===== config.mk =====
export PLATFORM = ihp-sg13g2
export DESIGN_NAME = mem_load_store_unit
export DESIGN_NICKNAME = d
export VERILOG_FILES = /design/src/rtl/mem_load_store_unit.sv
export SDC_FILE = /design/constraint.sdc
export NUM_CORES = 1
export LEC_CHECK = 0
export BUFFER_PORTS_ARGS = -buffer_cell sg13g2_buf_2
export CORE_MARGIN = 22
export CORE_UTILIZATION = 45
export DETAILED_ROUTE_END_ITERATION = 10
export PLACE_DENSITY = 0.69
export SLEW_MARGIN = 0
export SYNTH_ARGS = -nofsm -noshare
export SYNTH_HDL_FRONTEND = slang
export SYNTH_SLANG_ARGS = --single-unit

===== constraint.sdc =====
create_clock -name Clk -period 1.25 [get_ports Clk]
set_input_delay 0.125 -clock Clk [delete_from_list [all_inputs] [get_ports Clk]]
set_output_delay 0.125 -clock Clk [all_outputs]
set_load 0.02 [all_outputs]

===== src/rtl/mem_load_store_unit.sv =====
// rtl/mem_load_store_unit.sv - MEM-stage load/store unit with req/ack data-memory port
module mem_load_store_unit #(
  parameter int unsigned ADDR_W         = 32,
  parameter int unsigned TIMEOUT_CYCLES = 16
) (
  input  logic              Clk,
  input  logic              Reset,
  input  logic [31:0]       ALU_Result_MEM,
  input  logic [31:0]       Write_Data_MEM,
  input  logic              MemRead_MEM,
  input  logic              MemWrite_MEM,
  input  logic [1:0]        Mem_Size_MEM,
  input  logic              Mem_Unsigned_MEM,
  output logic              Dmem_Req,
  output logic              Dmem_We,
  output logic [ADDR_W-1:0] Dmem_Addr,
  output logic [3:0]        Dmem_Be,
  output logic [31:0]       Dmem_Wdata,
  input  logic              Dmem_Ack,
  input  logic [31:0]       Dmem_Rdata,
  output logic              Stall_MEM,
  output logic [31:0]       Read_Data_MEM,
  output logic              Load_Valid_MEM,
  output logic              Misaligned_MEM,
  output logic              Bus_Error_MEM
);

  localparam int unsigned CNT_W = (TIMEOUT_CYCLES > 0) ? $clog2(TIMEOUT_CYCLES + 1) : 1;

  typedef enum logic [1:0] {S_IDLE, S_BUSY, S_DONE} state_e;

  state_e            state_q, state_d;
  logic              req_q, req_d, we_q, we_d;
  logic [ADDR_W-1:0] addr_q, addr_d;
  logic [3:0]        be_q, be_d;
  logic [31:0]       wdata_q, wdata_d, rdata_q, rdata_d;
  logic [1:0]        size_q, size_d, off_q, off_d;
  logic              uns_q, uns_d, load_valid_q, load_valid_d, bus_err_q, bus_err_d;
  logic [CNT_W-1:0]  cnt_q, cnt_d;

  logic              access, misal, timeout_hit;
  logic [3:0]        be_new;
  logic [31:0]       wdata_new, rd_shift, load_ext;

  assign access = MemRead_MEM | MemWrite_MEM;
  assign misal  = ((Mem_Size_MEM == 2'b01) & ALU_Result_MEM[0]) |
                  (Mem_Size_MEM[1] & (ALU_Result_MEM[1:0] != 2'b00));

  always_comb begin
    be_new    = 4'b1111;
    wdata_new = Write_Data_MEM;
    case (Mem_Size_MEM)
      2'b00: begin
        be_new    = 4'b0001 << ALU_Result_MEM[1:0];
        wdata_new = {4{Write_Data_MEM[7:0]}};
      end
      2'b01: begin
        be_new    = ALU_Result_MEM[1] ? 4'b1100 : 4'b0011;
        wdata_new = {2{Write_Data_MEM[15:0]}};
      end
      default: ;
    endcase
  end

  // Extraction uses the latched offset/size, since the ack arrives after IDLE.
  assign rd_shift = Dmem_Rdata >> {off_q, 3'b000};

  always_comb begin
    load_ext = Dmem_Rdata;
    case (size_q)
      2'b00:   load_ext = {{24{rd_shift[7] & ~uns_q}}, rd_shift[7:0]};
      2'b01:   load_ext = {{16{rd_shift[15] & ~uns_q}}, rd_shift[15:0]};
      default: ;
    endcase
  end

  assign timeout_hit = (TIMEOUT_CYCLES != 0) && (32'(cnt_q) == TIMEOUT_CYCLES - 1);

  always_comb begin
    state_d      = state_q;
    req_d        = req_q;
    we_d         = we_q;
    addr_d       = addr_q;
    be_d         = be_q;
    wdata_d      = wdata_q;
    rdata_d      = rdata_q;
    size_d       = size_q;
    off_d        = off_q;
    uns_d        = uns_q;
    cnt_d        = cnt_q;
    load_valid_d = 1'b0;
    bus_err_d    = 1'b0;
    case (state_q)
      S_IDLE: begin
        if (access && !misal) begin
          state_d = S_BUSY;
          req_d   = 1'b1;
          we_d    = MemWrite_MEM;
          addr_d  = {ALU_Result_MEM[ADDR_W-1:2], 2'b00};
          be_d    = be_new;
          wdata_d = wdata_new;
          size_d  = Mem_Size_MEM;
          off_d   = ALU_Result_MEM[1:0];
          uns_d   = Mem_Unsigned_MEM;
          cnt_d   = '0;
        end
      end
      S_BUSY: begin
        cnt_d = cnt_q + 1'b1;
        // An ack in the same cycle as the timeout still completes the access.
        if (Dmem_Ack) begin
          req_d   = 1'b0;
          state_d = S_DONE;
          if (!we_q) begin
            rdata_d      = load_ext;
            load_valid_d = 1'b1;
          end
        end else if (timeout_hit) begin
          req_d     = 1'b0;
          bus_err_d = 1'b1;
          state_d   = S_DONE;
        end
      end
      S_DONE:  state_d = S_IDLE;
      default: state_d = S_IDLE;
    endcase
  end

  always_ff @(posedge Clk) begin
    if (Reset) begin
      state_q      <= S_IDLE;
      req_q        <= 1'b0;
      we_q         <= 1'b0;
      addr_q       <= '0;
      be_q         <= 4'b0000;
      wdata_q      <= 32'h0;
      rdata_q      <= 32'h0;
      size_q       <= 2'b00;
      off_q        <= 2'b00;
      uns_q        <= 1'b0;
      cnt_q        <= '0;
      load_valid_q <= 1'b0;
      bus_err_q    <= 1'b0;
    end else begin
      state_q      <= state_d;
      req_q        <= req_d;
      we_q         <= we_d;
      addr_q       <= addr_d;
      be_q         <= be_d;
      wdata_q      <= wdata_d;
      rdata_q      <= rdata_d;
      size_q       <= size_d;
      off_q        <= off_d;
      uns_q        <= uns_d;
      cnt_q        <= cnt_d;
      load_valid_q <= load_valid_d;
      bus_err_q    <= bus_err_d;
    end
  end

  assign Dmem_Req       = req_q;
  assign Dmem_We        = we_q;
  assign Dmem_Addr      = addr_q;
  assign Dmem_Be        = be_q;
  assign Dmem_Wdata     = wdata_q;
  assign Read_Data_MEM  = rdata_q;
  assign Load_Valid_MEM = load_valid_q;
  assign Bus_Error_MEM  = bus_err_q;
  assign Stall_MEM      = ((state_q == S_IDLE) && access && !misal) || (state_q == S_BUSY);
  assign Misaligned_MEM = (state_q == S_IDLE) && access && misal;

endmodule


**After elaboration in Yosys (flattened, before gate mapping)**

Index checks and enable logic that the tools add are counted.

- Bits in registers: 114
- Latch bits: 0
- RAM bits: 0
- Bits in read-only memories: 0
- Input port bits: 104
- Output and inout port bits: 106
- Memories kept: 0

- Add/subtract/negate cells: 1
- Multiply operators: 0
- Div/mod/pow operators: 0
- Order comparisons: 0
- Equality and inequality tests: 6
- Shift-type cells: 2
- Mux-type cells: 16
- Bitwise gates (word level): 10
- Reduce and logical (&&, ||, !) cells: 18

Operators with widths:

| cell | number |
|---|---|
| $pmux 32 s2 | 2 |
| $shr 32x5->16 | 1 |
| $pmux 5 s2 | 1 |
| $pmux 4 s2 | 1 |
| $eq 2x1->1 const B | 3 |
| $logic_not 2->1 | 3 |
| $mux 2 | 3 |
| $reduce_and 2->1 | 3 |
| $reduce_and 3->1 | 2 |
| $reduce_or 3->1 | 2 |
| $add 5x1->5 const B | 1 |
| $eq 5x4->1 const B | 1 |
| $mux 1 | 5 |
| $mux 5 | 1 |
| $and 1x1->1 | 4 |
| $logic_and 1x1->1 | 4 |
| $mux 4 | 1 |
| $not 1->1 | 4 |
| $pmux 2 s2 | 1 |
| $reduce_bool 2->1 | 2 |
| $shl 1x2->4 const A | 1 |
| $ne 3x3->1 const B | 1 |
| $ne 2x2->1 const B | 1 |
| $or 1x1->1 | 2 |
| 3 further kinds | 3 |

**Longest topological paths before layout**

Gate-level depths: netlist of the first run.

- Word-level depth: 7
- Gate-level depth with buffers: 8

**Least setup slack after synthesis of the first run**

OpenSTA, ideal clock, no wires.

- Path type: register to register
- Start: reg we_q (netlist: Dmem_We)
- End: reg rdata_q[22] (netlist: Read_Data_MEM[22])
- Setup time: 0.115 ns
- Arrival time: 0.991 ns
- Setup slack: 0.144 ns
- Cell stages (with the launch flop): 7
- Buffers on the path: 2
- Path through: dfrbpq_1 -> nor2b_2 -> buf_8 -> nand4_1 -> nor4_2 -> buf_8 -> or2_1

- Cells in the longest elaborated chain, start to end: 2

RTL lines:

| element | RTL line | text |
|---|---|---|
| start, declared | 33 | `logic req_q, req_d, we_q, we_d;` |
| start signal, assigned | 147 | `we_q <= we_d;` |
| $not 1->1 (no line) | - |  |
| $reduce_and 3->1 (no line) | - |  |
| end signal, assigned | 151 | `rdata_q <= rdata_d;` |
| end, declared | 36 | `logic [31:0] wdata_q, wdata_d, rdata_q, rdata_d;` |

Every way passes these cells.
A chain may end at the register's enable or synchronous reset.

**Worst setup path in the final report of the first run**

- Start: reg off_q[0]
- End: reg rdata_q[18] (netlist: Read_Data_MEM[18])

- Cells in the longest elaborated chain, start to end: 3

RTL lines:

| element | RTL line | text |
|---|---|---|
| start, declared | 37 | `logic [1:0] size_q, size_d, off_q, off_d;` |
| start signal, assigned | 139 | `off_q <= 2'b00;` |
| start signal, assigned | 153 | `off_q <= off_d;` |
| $shr 32x5->16 (*) | 66 | `assign rd_shift = Dmem_Rdata >> {off_q, 3'b000};` |
| $and 1x1->1, on equally long branches | 72, 71 |  |
| $pmux 32 s2 (*) | 70 | `case (size_q)` |

Every way passes the cells marked *; elsewhere a longest branch is shown, timed or not.

==> results of run 1 <==
flip-flops by register name, summed over array words and instances, names as in the netlist:
register	count
Dmem_We	1
Bus_Error_MEM	1
Read_Data_MEM	32
Dmem_Wdata	32
Load_Valid_MEM	1
size_q	2
Dmem_Be	4
off_q	2
Dmem_Addr	30
uns_q	1
cnt_q	5
Dmem_Req	1
state_q	2
metrics by stage:
step	setup slack (ns)	util, %	std cells	TNS (ns)	hold slack (ns)
after floorplan	0.1436	-	794	0	0.1849
after global placement	0.05604	57.09	1025	0	0.2760
after detailed placement	0.009056	57.09	1025	0	0.2801
after CTS	0.01544	67.10	1139	0	0.008878
after global routing	-0.0008774	67.25	1141	-0.0008774	0.03763
final	0.07760	67.25	1141	0	0.02896
cell usage after synthesis, drive strengths merged:
| master | n | area share (%) |
|---|---|---|
| nand2 | 117 | 7.8 |
| dfrbpq | 114 | 51 |
| a21oi | 95 | 7.9 |
| buf | 64 | 5.4 |
| nor2 | 47 | 3.1 |
| mux2 | 45 | 7.5 |
| o21ai | 35 | 2.9 |
| nor3 | 28 | 2.4 |
| or2 | 24 | 2.0 |
| nand3 | 20 | 1.7 |
| nand4 | 20 | 2.0 |
| inv | 18 | 0.89 |
| nand2b | 18 | 1.5 |
| a221oi | 17 | 2.3 |
| nor2b | 6 | 0.56 |
| and2 | 3 | 0.25 |
| and3 | 2 | 0.23 |
| and4 | 2 | 0.27 |
| nor4 | 2 | 0.30 |
| a22oi | 1 | 0.099 |
| tiehi | 1 | 0.066 |
| tielo | 1 | 0.066 |
area by class of cell:
type,count,area share [%]
flip-flops and latches,114,34.46
multi-input cells,482,28.81
repair buffers,348,21.18
clock buffers,49,9.280
tie cells,116,5.194
inverters,18,0.6045
clock inverters,14,0.4702
layer usage:
metal | GRT usage (%) | part of all wire (%) | vias to the layer above
Metal5 | 0 | 0 | -
Metal4 | 0.04510 | 2.4 | 0
Metal3 | 15.53 | 46 | 112
Metal2 | 23.28 | 52 | 2671
Metal1 | - | - | 3204
critical path: cells and delay by family (launching register included):
family / cells / cell delay [ns]
compound gates: 1 / 0.16
buf+inv: 2 / 0.23
flops: 1 / 0.26
mux: 1 / 0.21
simple gates: 2 / 0.19
worst paths after layout:
path | startpoint | end | slack [ns] | cells after the start
hold / removal | Dmem_Rdata[7] | Read_Data_MEM[7]$_SDFFE_PP0P_ | 0.03 | 3
setup reg to reg | off_q[0]$_SDFFE_PP0P_ | Read_Data_MEM[18]$_SDFFE_PP0P_ | 0.08 | 6
setup / recovery | off_q[0]$_SDFFE_PP0P_ | Read_Data_MEM[18]$_SDFFE_PP0P_ | 0.08 | 6
hold reg to reg | Read_Data_MEM[2]$_SDFFE_PP0P_ | Read_Data_MEM[2]$_SDFFE_PP0P_ | 0.29 | 2
power by group through the flow:
stage          logic (mW)  registers [mW]  clock network, mW
4_1_cts              1.29            5.33               5.34
3_3_place_gp         1.18            5.36                  0
5_1_grt              1.42            5.35               5.56
2_1_floorplan       0.596            5.47                  0
6_report             1.31            5.33               5.29
3_5_place_dp         1.19            5.37                  0
repair_timing:
action	CTS	global route
endpoints found under the hold margin	52	0
hold buffers	51	0
resized for setup	0	7
endpoints found under the setup margin	0	47
setup buffers	0	2
cell families (layout without fill, tap and decap cells):
logic type,after synthesis,in the layout,synth area share [%]
buf+inv,82,429,6.247
flops,114,114,51.00
other cells,2,116,0.1326
simple gates,289,289,21.99
mux,45,45,7.457
compound gates,148,148,13.17
==> results.py, run 1 <==
metrics = {
    "placement": {
        "dpl.hpwl_um": 22510,
        "placed_area_sq_um": 13760,
        "place.gp.congestion": 0.5845,
        "port_buffers": 207,
    },
    "floorplan": {
        "design.portCount": 210,
        "die_x_um": 200.0,
        "core_area_sq_um": 24100,
        "die_area_sq_um": 40000,
        "start_util_pct": 45.43,
        "well_tap_count": 0,
        "die_y_um": 200.0,
        "rows": 41,
    },
    "power_and_ir_drop": {
        "pwr-share-clk_pct": 44.4,
        "p_sw_share_pct": 19.19,
        "ir_drop_uv": 18230,
        "p_total_mw": 11.93,
        "power_density_nw_per_um2": 736.2,
        "p_sw_mw": 2.290,
        "p_leak_nw": 608.2,
        "power.internal_mw": 9.642,
        "combPwrFrac_pct": 10.9,
        "seq_power_share_pct": 44.7,
    },
    "drt": {
        "drtPass1Iterations": 4,
        "antenna_left": 0,
        "route.metal4.wl_um": 689,
        "drtIter0Drc": 255,
        "drc": 0,
        "drt_wl_total_um": 28960,
        "wl_per_cell_um": 25.38,
        "wl_metal3_um": 13190,
        "vias": 5987,
        "wl_metal2_um": 15080,
        "vias_per_cell": 5.247,
    },
    "logic_synthesis": {
        "synth.avg_cell_area_sq_um": 16.10,
        "synth_area_sq_um": 10950,
        "synth_seq_area_share_pct": 51.00,
        "synth_cells": 680,
        "ys_ff_latch": 114,
        "synth.distinct_cells": 29,
        "yosysWarnings": 1,
    },
    "sta": {
        "fmax_mhz": 853.0,
        "finalHoldViolCount": 0,
        "finalClockSkew_ns": 0.004216,
        "min_period_ns": 1.172,
        "relSlewSlack_pct": 87.14,
        "drv_fanout": 1,
        "drv_slew": 0,
        "max_slew.worst_pin.slew_ns": 0.3225,
        "setup_viol": 0,
        "final.period_utilization_pct": 93.79,
    },
    "setup_path": {
        "arrival_ns": 1.42,
        "crit_fanout": 8,
        "start_kind": "flip-flop",
        "crit_top_cell": "buf_2",
        "cp.required_ns": 1.50,
        "worstSetupPathType": "flip-flop to flip-flop",
        "crit_chain": "mux2_1, a221oi_1, nor4_2, buf_2, buf_2, or2_1",
        "cp_slowest_cell": "dfrbpq_1",
        "worstSetupEndpointType": "flip-flop",
        "max_stage_delay_ns": 0.26,
    },
    "outcome": {
        "violations": "max-fanout violations",
        "outcome": "finished with violations",
    },
    "cells_and_area": {
        "area_growth_pct": 48.02,
        "final_cell_mix": "buf_2, nand2_1, dfrbpq_1, tiehi, a21oi_1",
        "stdcell_area_sq_um": 16210,
        "nets": 1233,
        "multi_input_area_sq_um": 4670,
        "diodes": 0,
        "drive_above_1_share_pct": 24.80,
        "layout_commonest_cell": "buf_2",
        "seqCellArea_sq_um": 5585,
        "nFillCells": 1213,
    },
    "clock_tree": {
        "cts-root-buf": "buf_8",
        "cts-buffers-inserted": 49,
        "cts_tree": "built",
        "clk_pin_slew_ns": 0.02,
        "cts_sinks": 114,
        "cts.path.max_buffers": 3,
        "clock_latency_ns": 0.36,
        "h-tree-depth": 5,
    },
    "grt": {
        "grt_antenna_before_repair": 0,
        "grt_max_degree": 17,
        "grt-ovfl-total": 0,
        "grt_pass1_vias": 6314,
        "grt_pass1_wl_um": 42720,
        "grt_use_total_pct": 9.498,
    },
    "worst_hold_path": {
        "hold_class": "primary input to flip-flop",
    },
    "run": {
        "drv_cap": 0,
    },
}
(Power assumes the default switching activity.)
==> run 2: changes to the inputs <==
MAX_ROUTING_LAYER = Metal4   (was default)
==> run 2 against run 1 <==
The flow still finishes with violations (max-fanout violations). Die area unchanged. Register-to-register slack hardly changed. Non-clock buffer count did not move. Flip-flop and latch count is the same. Count of clock-buffer cells in the layout unchanged. Power is essentially flat. Via count is 0.38% higher. Critical path type unchanged. Largest cell class unchanged.
==> results.py, run 2 (synthesis gave the netlist of run 1 again) <==
metrics = {
    "placement": {
        "port_buffers": 207,
        "dpl.hpwl_um": 22510,
        "place.gp.congestion": 0.7328,
        "placed_area_sq_um": 13760,
        "dp_slack_ns": 0.009056,
    },
    "sta": {
        "drv_fanout": 1,
        "final.period_utilization_pct": 94.02,
        "finalHoldViolCount": 0,
        "fmax_mhz": 850.9,
        "finalClockSkew_ns": 0.003808,
        "fin_ws_ns": 0.07477,
        "max_slew.worst_pin.slew_ns": 0.3270,
        "min_period_ns": 1.175,
        "setup_viol": 0,
        "drv_slew": 0,
        "relSlewSlack_pct": 86.96,
    },
    "drt": {
        "drtPass1Iterations": 4,
        "vias": 6010,
        "antenna_left": 0,
        "wl_per_cell_um": 25.35,
        "drtIter0Drc": 270,
        "drt_wl_total_um": 28920,
        "vias_per_cell": 5.267,
        "drc": 0,
    },
    "floorplan": {
        "core_area_sq_um": 24100,
        "die_x_um": 200.0,
        "rows": 41,
        "well_tap_count": 0,
        "design.portCount": 210,
        "die_y_um": 200.0,
        "die_area_sq_um": 40000,
        "start_util_pct": 45.43,
    },
    "cells_and_area": {
        "area_growth_pct": 48.02,
        "fin_util_pct": 67.25,
        "stdcell_area_sq_um": 16210,
        "nets": 1233,
        "layout_commonest_cell": "buf_2",
        "drive_above_1_share_pct": 24.80,
        "diodes": 0,
        "final_cell_mix": "buf_2, nand2_1, dfrbpq_1, tiehi, a21oi_1",
    },
    "power_and_ir_drop": {
        "ir_drop_uv": 18230,
        "p_sw_share_pct": 19.21,
        "p_leak_nw": 608.2,
        "power.internal_mw": 9.642,
        "combPwrFrac_pct": 10.9,
        "power_density_nw_per_um2": 736.4,
        "seq_power_share_pct": 44.7,
        "pwr-share-clk_pct": 44.4,
        "p_sw_mw": 2.292,
    },
    "setup_path": {
        "start_kind": "flip-flop",
        "worstSetupEndpointType": "flip-flop",
        "worstSetupPathType": "flip-flop to flip-flop",
        "crit_top_cell": "buf_2",
        "crit_chain": "nor2b_2, buf_1, buf_2, buf_2, nand4_1, a21oi_1, or2_1",
        "arrival_ns": 1.42,
        "crit_fanout": 7,
        "critPathTopFamily": "buffers and inverters",
        "cp_slowest_cell": "dfrbpq_1",
        "max_stage_delay_ns": 0.22,
        "critical_path_buf_inv_count": 3,
        "cp.required_ns": 1.50,
    },
    "clock_tree": {
        "cts.path.max_buffers": 3,
        "clock_latency_ns": 0.36,
        "clk_pin_slew_ns": 0.02,
        "cts_sinks": 114,
        "cts-root-buf": "buf_8",
        "cts-buffers-inserted": 49,
        "cts_tree": "built",
        "h-tree-depth": 5,
    },
    "grt": {
        "grt-ovfl-total": 0,
        "grt_max_degree": 17,
        "grt_pass1_vias": 6362,
        "grt_pass1_wl_um": 42800,
        "grt_antenna_before_repair": 0,
        "grt_use_total_pct": 13.18,
    },
    "outcome": {
        "violations": "max-fanout violations",
        "outcome": "finished with violations",
    },
    "run": {
        "drv_cap": 0,
    },
    "worst_hold_path": {
        "hold_class": "primary input to flip-flop",
    },
}
run 2: cell counts in the layout (fill, tap and decap cells not counted):
Identical to the previous run, type by type.
run 2: worst reg2reg max path, stage delays in order, from the launching register on:
cell	delay, ns
dfrbpq_1	0.22
nor2b_2	0.13
buf_1	0.13
buf_2	0.14
buf_2	0.12
nand4_1	0.14
a21oi_1	0.10
or2_1	0.08
run 2: stage by stage:
step / power (mW) / hold WS [ns] / setup TNS [ns] / cells
floorplan: 6.063 / 0.1849 / 0 / 794
global placement: 6.544 / 0.2760 / 0 / 1025
detailed placement: 6.559 / 0.2801 / 0 / 1025
CTS: 11.97 / 0.008878 / 0 / 1139
global route: 12.33 / 0.03786 / -0.0008737 / 1141
finish: 11.93 / 0.03008 / 0 / 1141
run 2: timing repair:
action,4_1_cts,5_1_grt
setup buffers,0,2
resized for setup,0,7
endpoints found under the setup margin,0,36
hold buffers,51,0
endpoints found under the hold margin,52,0
run 2: worst paths after layout:
path	startpoint	end	slack, ns	cells after the start
min	Dmem_Rdata[7]	Read_Data_MEM[7]$_SDFFE_PP0P_	0.03	3
max	state_q[0]$_SDFFE_PP0P_	Read_Data_MEM[19]$_SDFFE_PP0P_	0.07	7
max reg2reg	state_q[0]$_SDFFE_PP0P_	Read_Data_MEM[19]$_SDFFE_PP0P_	0.07	7
min reg2reg	Read_Data_MEM[2]$_SDFFE_PP0P_	Read_Data_MEM[2]$_SDFFE_PP0P_	0.29	2
run 2: final cells by class:
class                           instances  area (sq um)
Inverter                               18         97.98
Clock inverter                         14         76.20
Multi-Input combinational cell        482          4670
Fill cell                            1213          7894
Timing Repair Buffer                  348          3433
Sequential cell                       114          5585
Clock buffer                           49          1504
Tie cell                              116         841.9
run 2: power by group through the flow:
stage               Combinational, mW  Sequential, mW  Clock [mW]
floorplan                       0.596            5.47           0
global placement                 1.18            5.36           0
detailed placement               1.19            5.37           0
CTS                              1.29            5.33        5.34
global route                     1.42            5.35        5.56
finish                           1.31            5.33        5.30
run 2: routing by layer:
metal,global-route usage (%),vias to the layer above,routed length [um]
Metal2,23.35,2707,15240
Metal3,15.51,98,13200
Metal5,-,-,0
Metal1,-,3205,-
Metal4,0,0,475
==> run 3: changes to the inputs <==
clock period = 1.2 ns   (was 1.25 ns; I/O delays follow)
==> run 3 against run 2 <==
The flow still finishes with violations (max-fanout violations). Register-to-register slack got worse by 0.02 ns. Non-clock buffer count increased by 6. Die area unchanged. Flip-flop and latch count unchanged. Clock power rose by 4.3%. Combinational power is 6% higher. Setup slack worse by 0.031 ns. Critical path depth grew 1.
==> results.py, run 3 (synthesis gave the netlist of run 1 again) <==
metrics = {
    "cells_and_area": {
        "stdcell_area_sq_um": 16280,
        "nFillCells": 1208,
        "seqCellArea_sq_um": 5587,
        "layout_commonest_cell": "buf_2",
        "final_cell_mix": "buf_2, nand2_1, tiehi",
        "multi_input_area_sq_um": 4681,
        "area_growth_pct": 48.72,
        "nets": 1239,
        "fin_util_pct": 67.56,
        "diodes": 0,
        "drive_above_1_share_pct": 25.54,
    },
    "floorplan": {
        "die_y_um": 200.0,
        "die_area_sq_um": 40000,
        "start_util_pct": 45.43,
        "die_x_um": 200.0,
        "design.portCount": 210,
        "rows": 41,
        "core_area_sq_um": 24100,
        "well_tap_count": 0,
    },
    "sta": {
        "finalHoldViolCount": 0,
        "holdWs_ns": 0.01962,
        "tns_ns": 0,
        "min_period_ns": 1.157,
        "finalClockSkew_ns": 0.004236,
        "rsz0062_at_grt": "yes",
        "setup_viol": 0,
        "drv_slew": 0,
        "drv_fanout": 1,
        "relSlewSlack_pct": 87.47,
        "fmax_mhz": 864.5,
        "final.period_utilization_pct": 96.39,
        "max_slew.worst_pin.slew_ns": 0.3142,
    },
    "placement": {
        "place.gp.congestion": 0.7408,
        "placed_area_sq_um": 13910,
        "port_buffers": 207,
        "dpl.hpwl_um": 22610,
    },
    "clock_tree": {
        "h-tree-depth": 5,
        "cts_tree": "built",
        "cts-buffers-inserted": 49,
        "cts.path.max_buffers": 3,
        "cts-root-buf": "buf_8",
        "cts_sinks": 114,
        "clock_latency_ns": 0.36,
        "clk_pin_slew_ns": 0.02,
    },
    "grt": {
        "grt-ovfl-total": 0,
        "grt_pass1_wl_um": 43470,
        "grt_max_degree": 17,
        "grt_antenna_before_repair": 0,
        "grt_use_total_pct": 13.41,
        "grt_pass1_vias": 6386,
    },
    "drt": {
        "wl_per_cell_um": 25.49,
        "drc": 0,
        "antenna_left": 0,
        "drt_wl_total_um": 29240,
        "drtIter0Drc": 285,
        "vias_per_cell": 5.258,
        "vias": 6031,
        "drtPass1Iterations": 4,
    },
    "setup_path": {
        "crit_fanout": 8,
        "arrival_ns": 1.40,
        "crit_chain": "dlygate4sd3_1, buf_2, nor2b_2, buf_1, buf_2, nand4_1, a21oi_1, or2_1",
        "cp_slowest_cell": "dlygate4sd3_1",
        "start_kind": "primary input",
        "cp.required_ns": 1.45,
        "rrSetupSlack_ns": 0.05,
        "rr_worst_depth": 7,
        "max_stage_delay_ns": 0.36,
        "worstSetupStartpoint": "Dmem_Ack",
        "worstSetupEndpointType": "flip-flop",
        "timing.rr.start": "state_q[1]$_SDFFE_PP0P_",
        "cp-endpoint": "Read_Data_MEM[16]$_SDFFE_PP0P_",
        "crit_top_cell": "buf_2",
        "reg2reg_to": "Read_Data_MEM[16]$_SDFFE_PP0P_",
        "worstSetupPathType": "primary input to flip-flop",
    },
    "power_and_ir_drop": {
        "p_leak_nw": 608.1,
        "ir_drop_uv": 17000,
        "p_total_mw": 12.47,
        "power_density_nw_per_um2": 765.7,
    },
    "outcome": {
        "violations": "max-fanout violations",
        "outcome": "finished with violations",
    },
    "run": {
        "drv_cap": 0,
    },
    "worst_hold_path": {
        "hold_class": "primary input to flip-flop",
    },
}
## run 3: layout make-up
type | instances | share of cell area [%]
timing repair buffer | 354 | 21.47
multi-input combinational | 482 | 28.75
tie | 116 | 5.170
clock buffer | 49 | 9.237
sequential | 114 | 34.31
clock inverter | 14 | 0.4680
inverter | 18 | 0.6017
## run 3: power by group
group / internal, mW / switching, mW
Clock: 3.98 / 1.55
Combinational: 0.622 / 0.767
Sequential: 5.46 / 0.0891
## run 3: through the flow
| step | instances | setup slack [ns] |
|---|---|---|
| final | 1147 | 0.04329 |
| after CTS | 1146 | 0.01653 |
| after global routing | 1147 | -0.01481 |
| after detailed placement | 1037 | 0.003452 |
| after floorplan | 794 | 0.09361 |
| after global placement | 1037 | 0.03484 |
## run 3: what timing repair did
item                                    CTS  global route
hold endpoints to repair                 47             0
resized for setup                         0            12
hold buffers                             46             0
endpoints found under the setup margin    0            60
setup buffers                             0             1
## run 3: how the worst min path moves through the flow
stage,start,to,slack [ns],depth (start not counted)
floorplan,Dmem_Ack,Bus_Error_MEM$_SDFF_PP0_,0.18,1
global placement,Read_Data_MEM[2]$_SDFFE_PP0P_,Read_Data_MEM[2]$_SDFFE_PP0P_,0.28,2
detailed placement,Read_Data_MEM[0]$_SDFFE_PP0P_,Read_Data_MEM[0]$_SDFFE_PP0P_,0.28,2
CTS,Dmem_Rdata[4],Read_Data_MEM[4]$_SDFFE_PP0P_,0.0001,3
global route,Dmem_Rdata[6],Read_Data_MEM[6]$_SDFFE_PP0P_,0.01,3
finish,Dmem_Rdata[6],Read_Data_MEM[6]$_SDFFE_PP0P_,0.02,3
## run 3: worst max-delay path: cells and delay by family
| kind | cells | cell delay (ns) |
|---|---|---|
| AND/OR/NAND/NOR | 3 | 0.40 |
| buffers and inverters | 4 | 0.77 |
| AO/OA/AOI/OAI | 1 | 0.12 |
## run 3: layer usage
| metal | vias to the layer above | part of all wire (%) | routed length, um | global-route usage, % |
|---|---|---|---|---|
| Metal1 | 3226 | - | - | - |
| Metal2 | 2715 | 54 | 15750 | 24.13 |
| Metal3 | 90 | 45 | 13020 | 15.46 |
| Metal4 | 0 | 1.6 | 472 | 0.03382 |
| Metal5 | - | 0 | 0 | - |
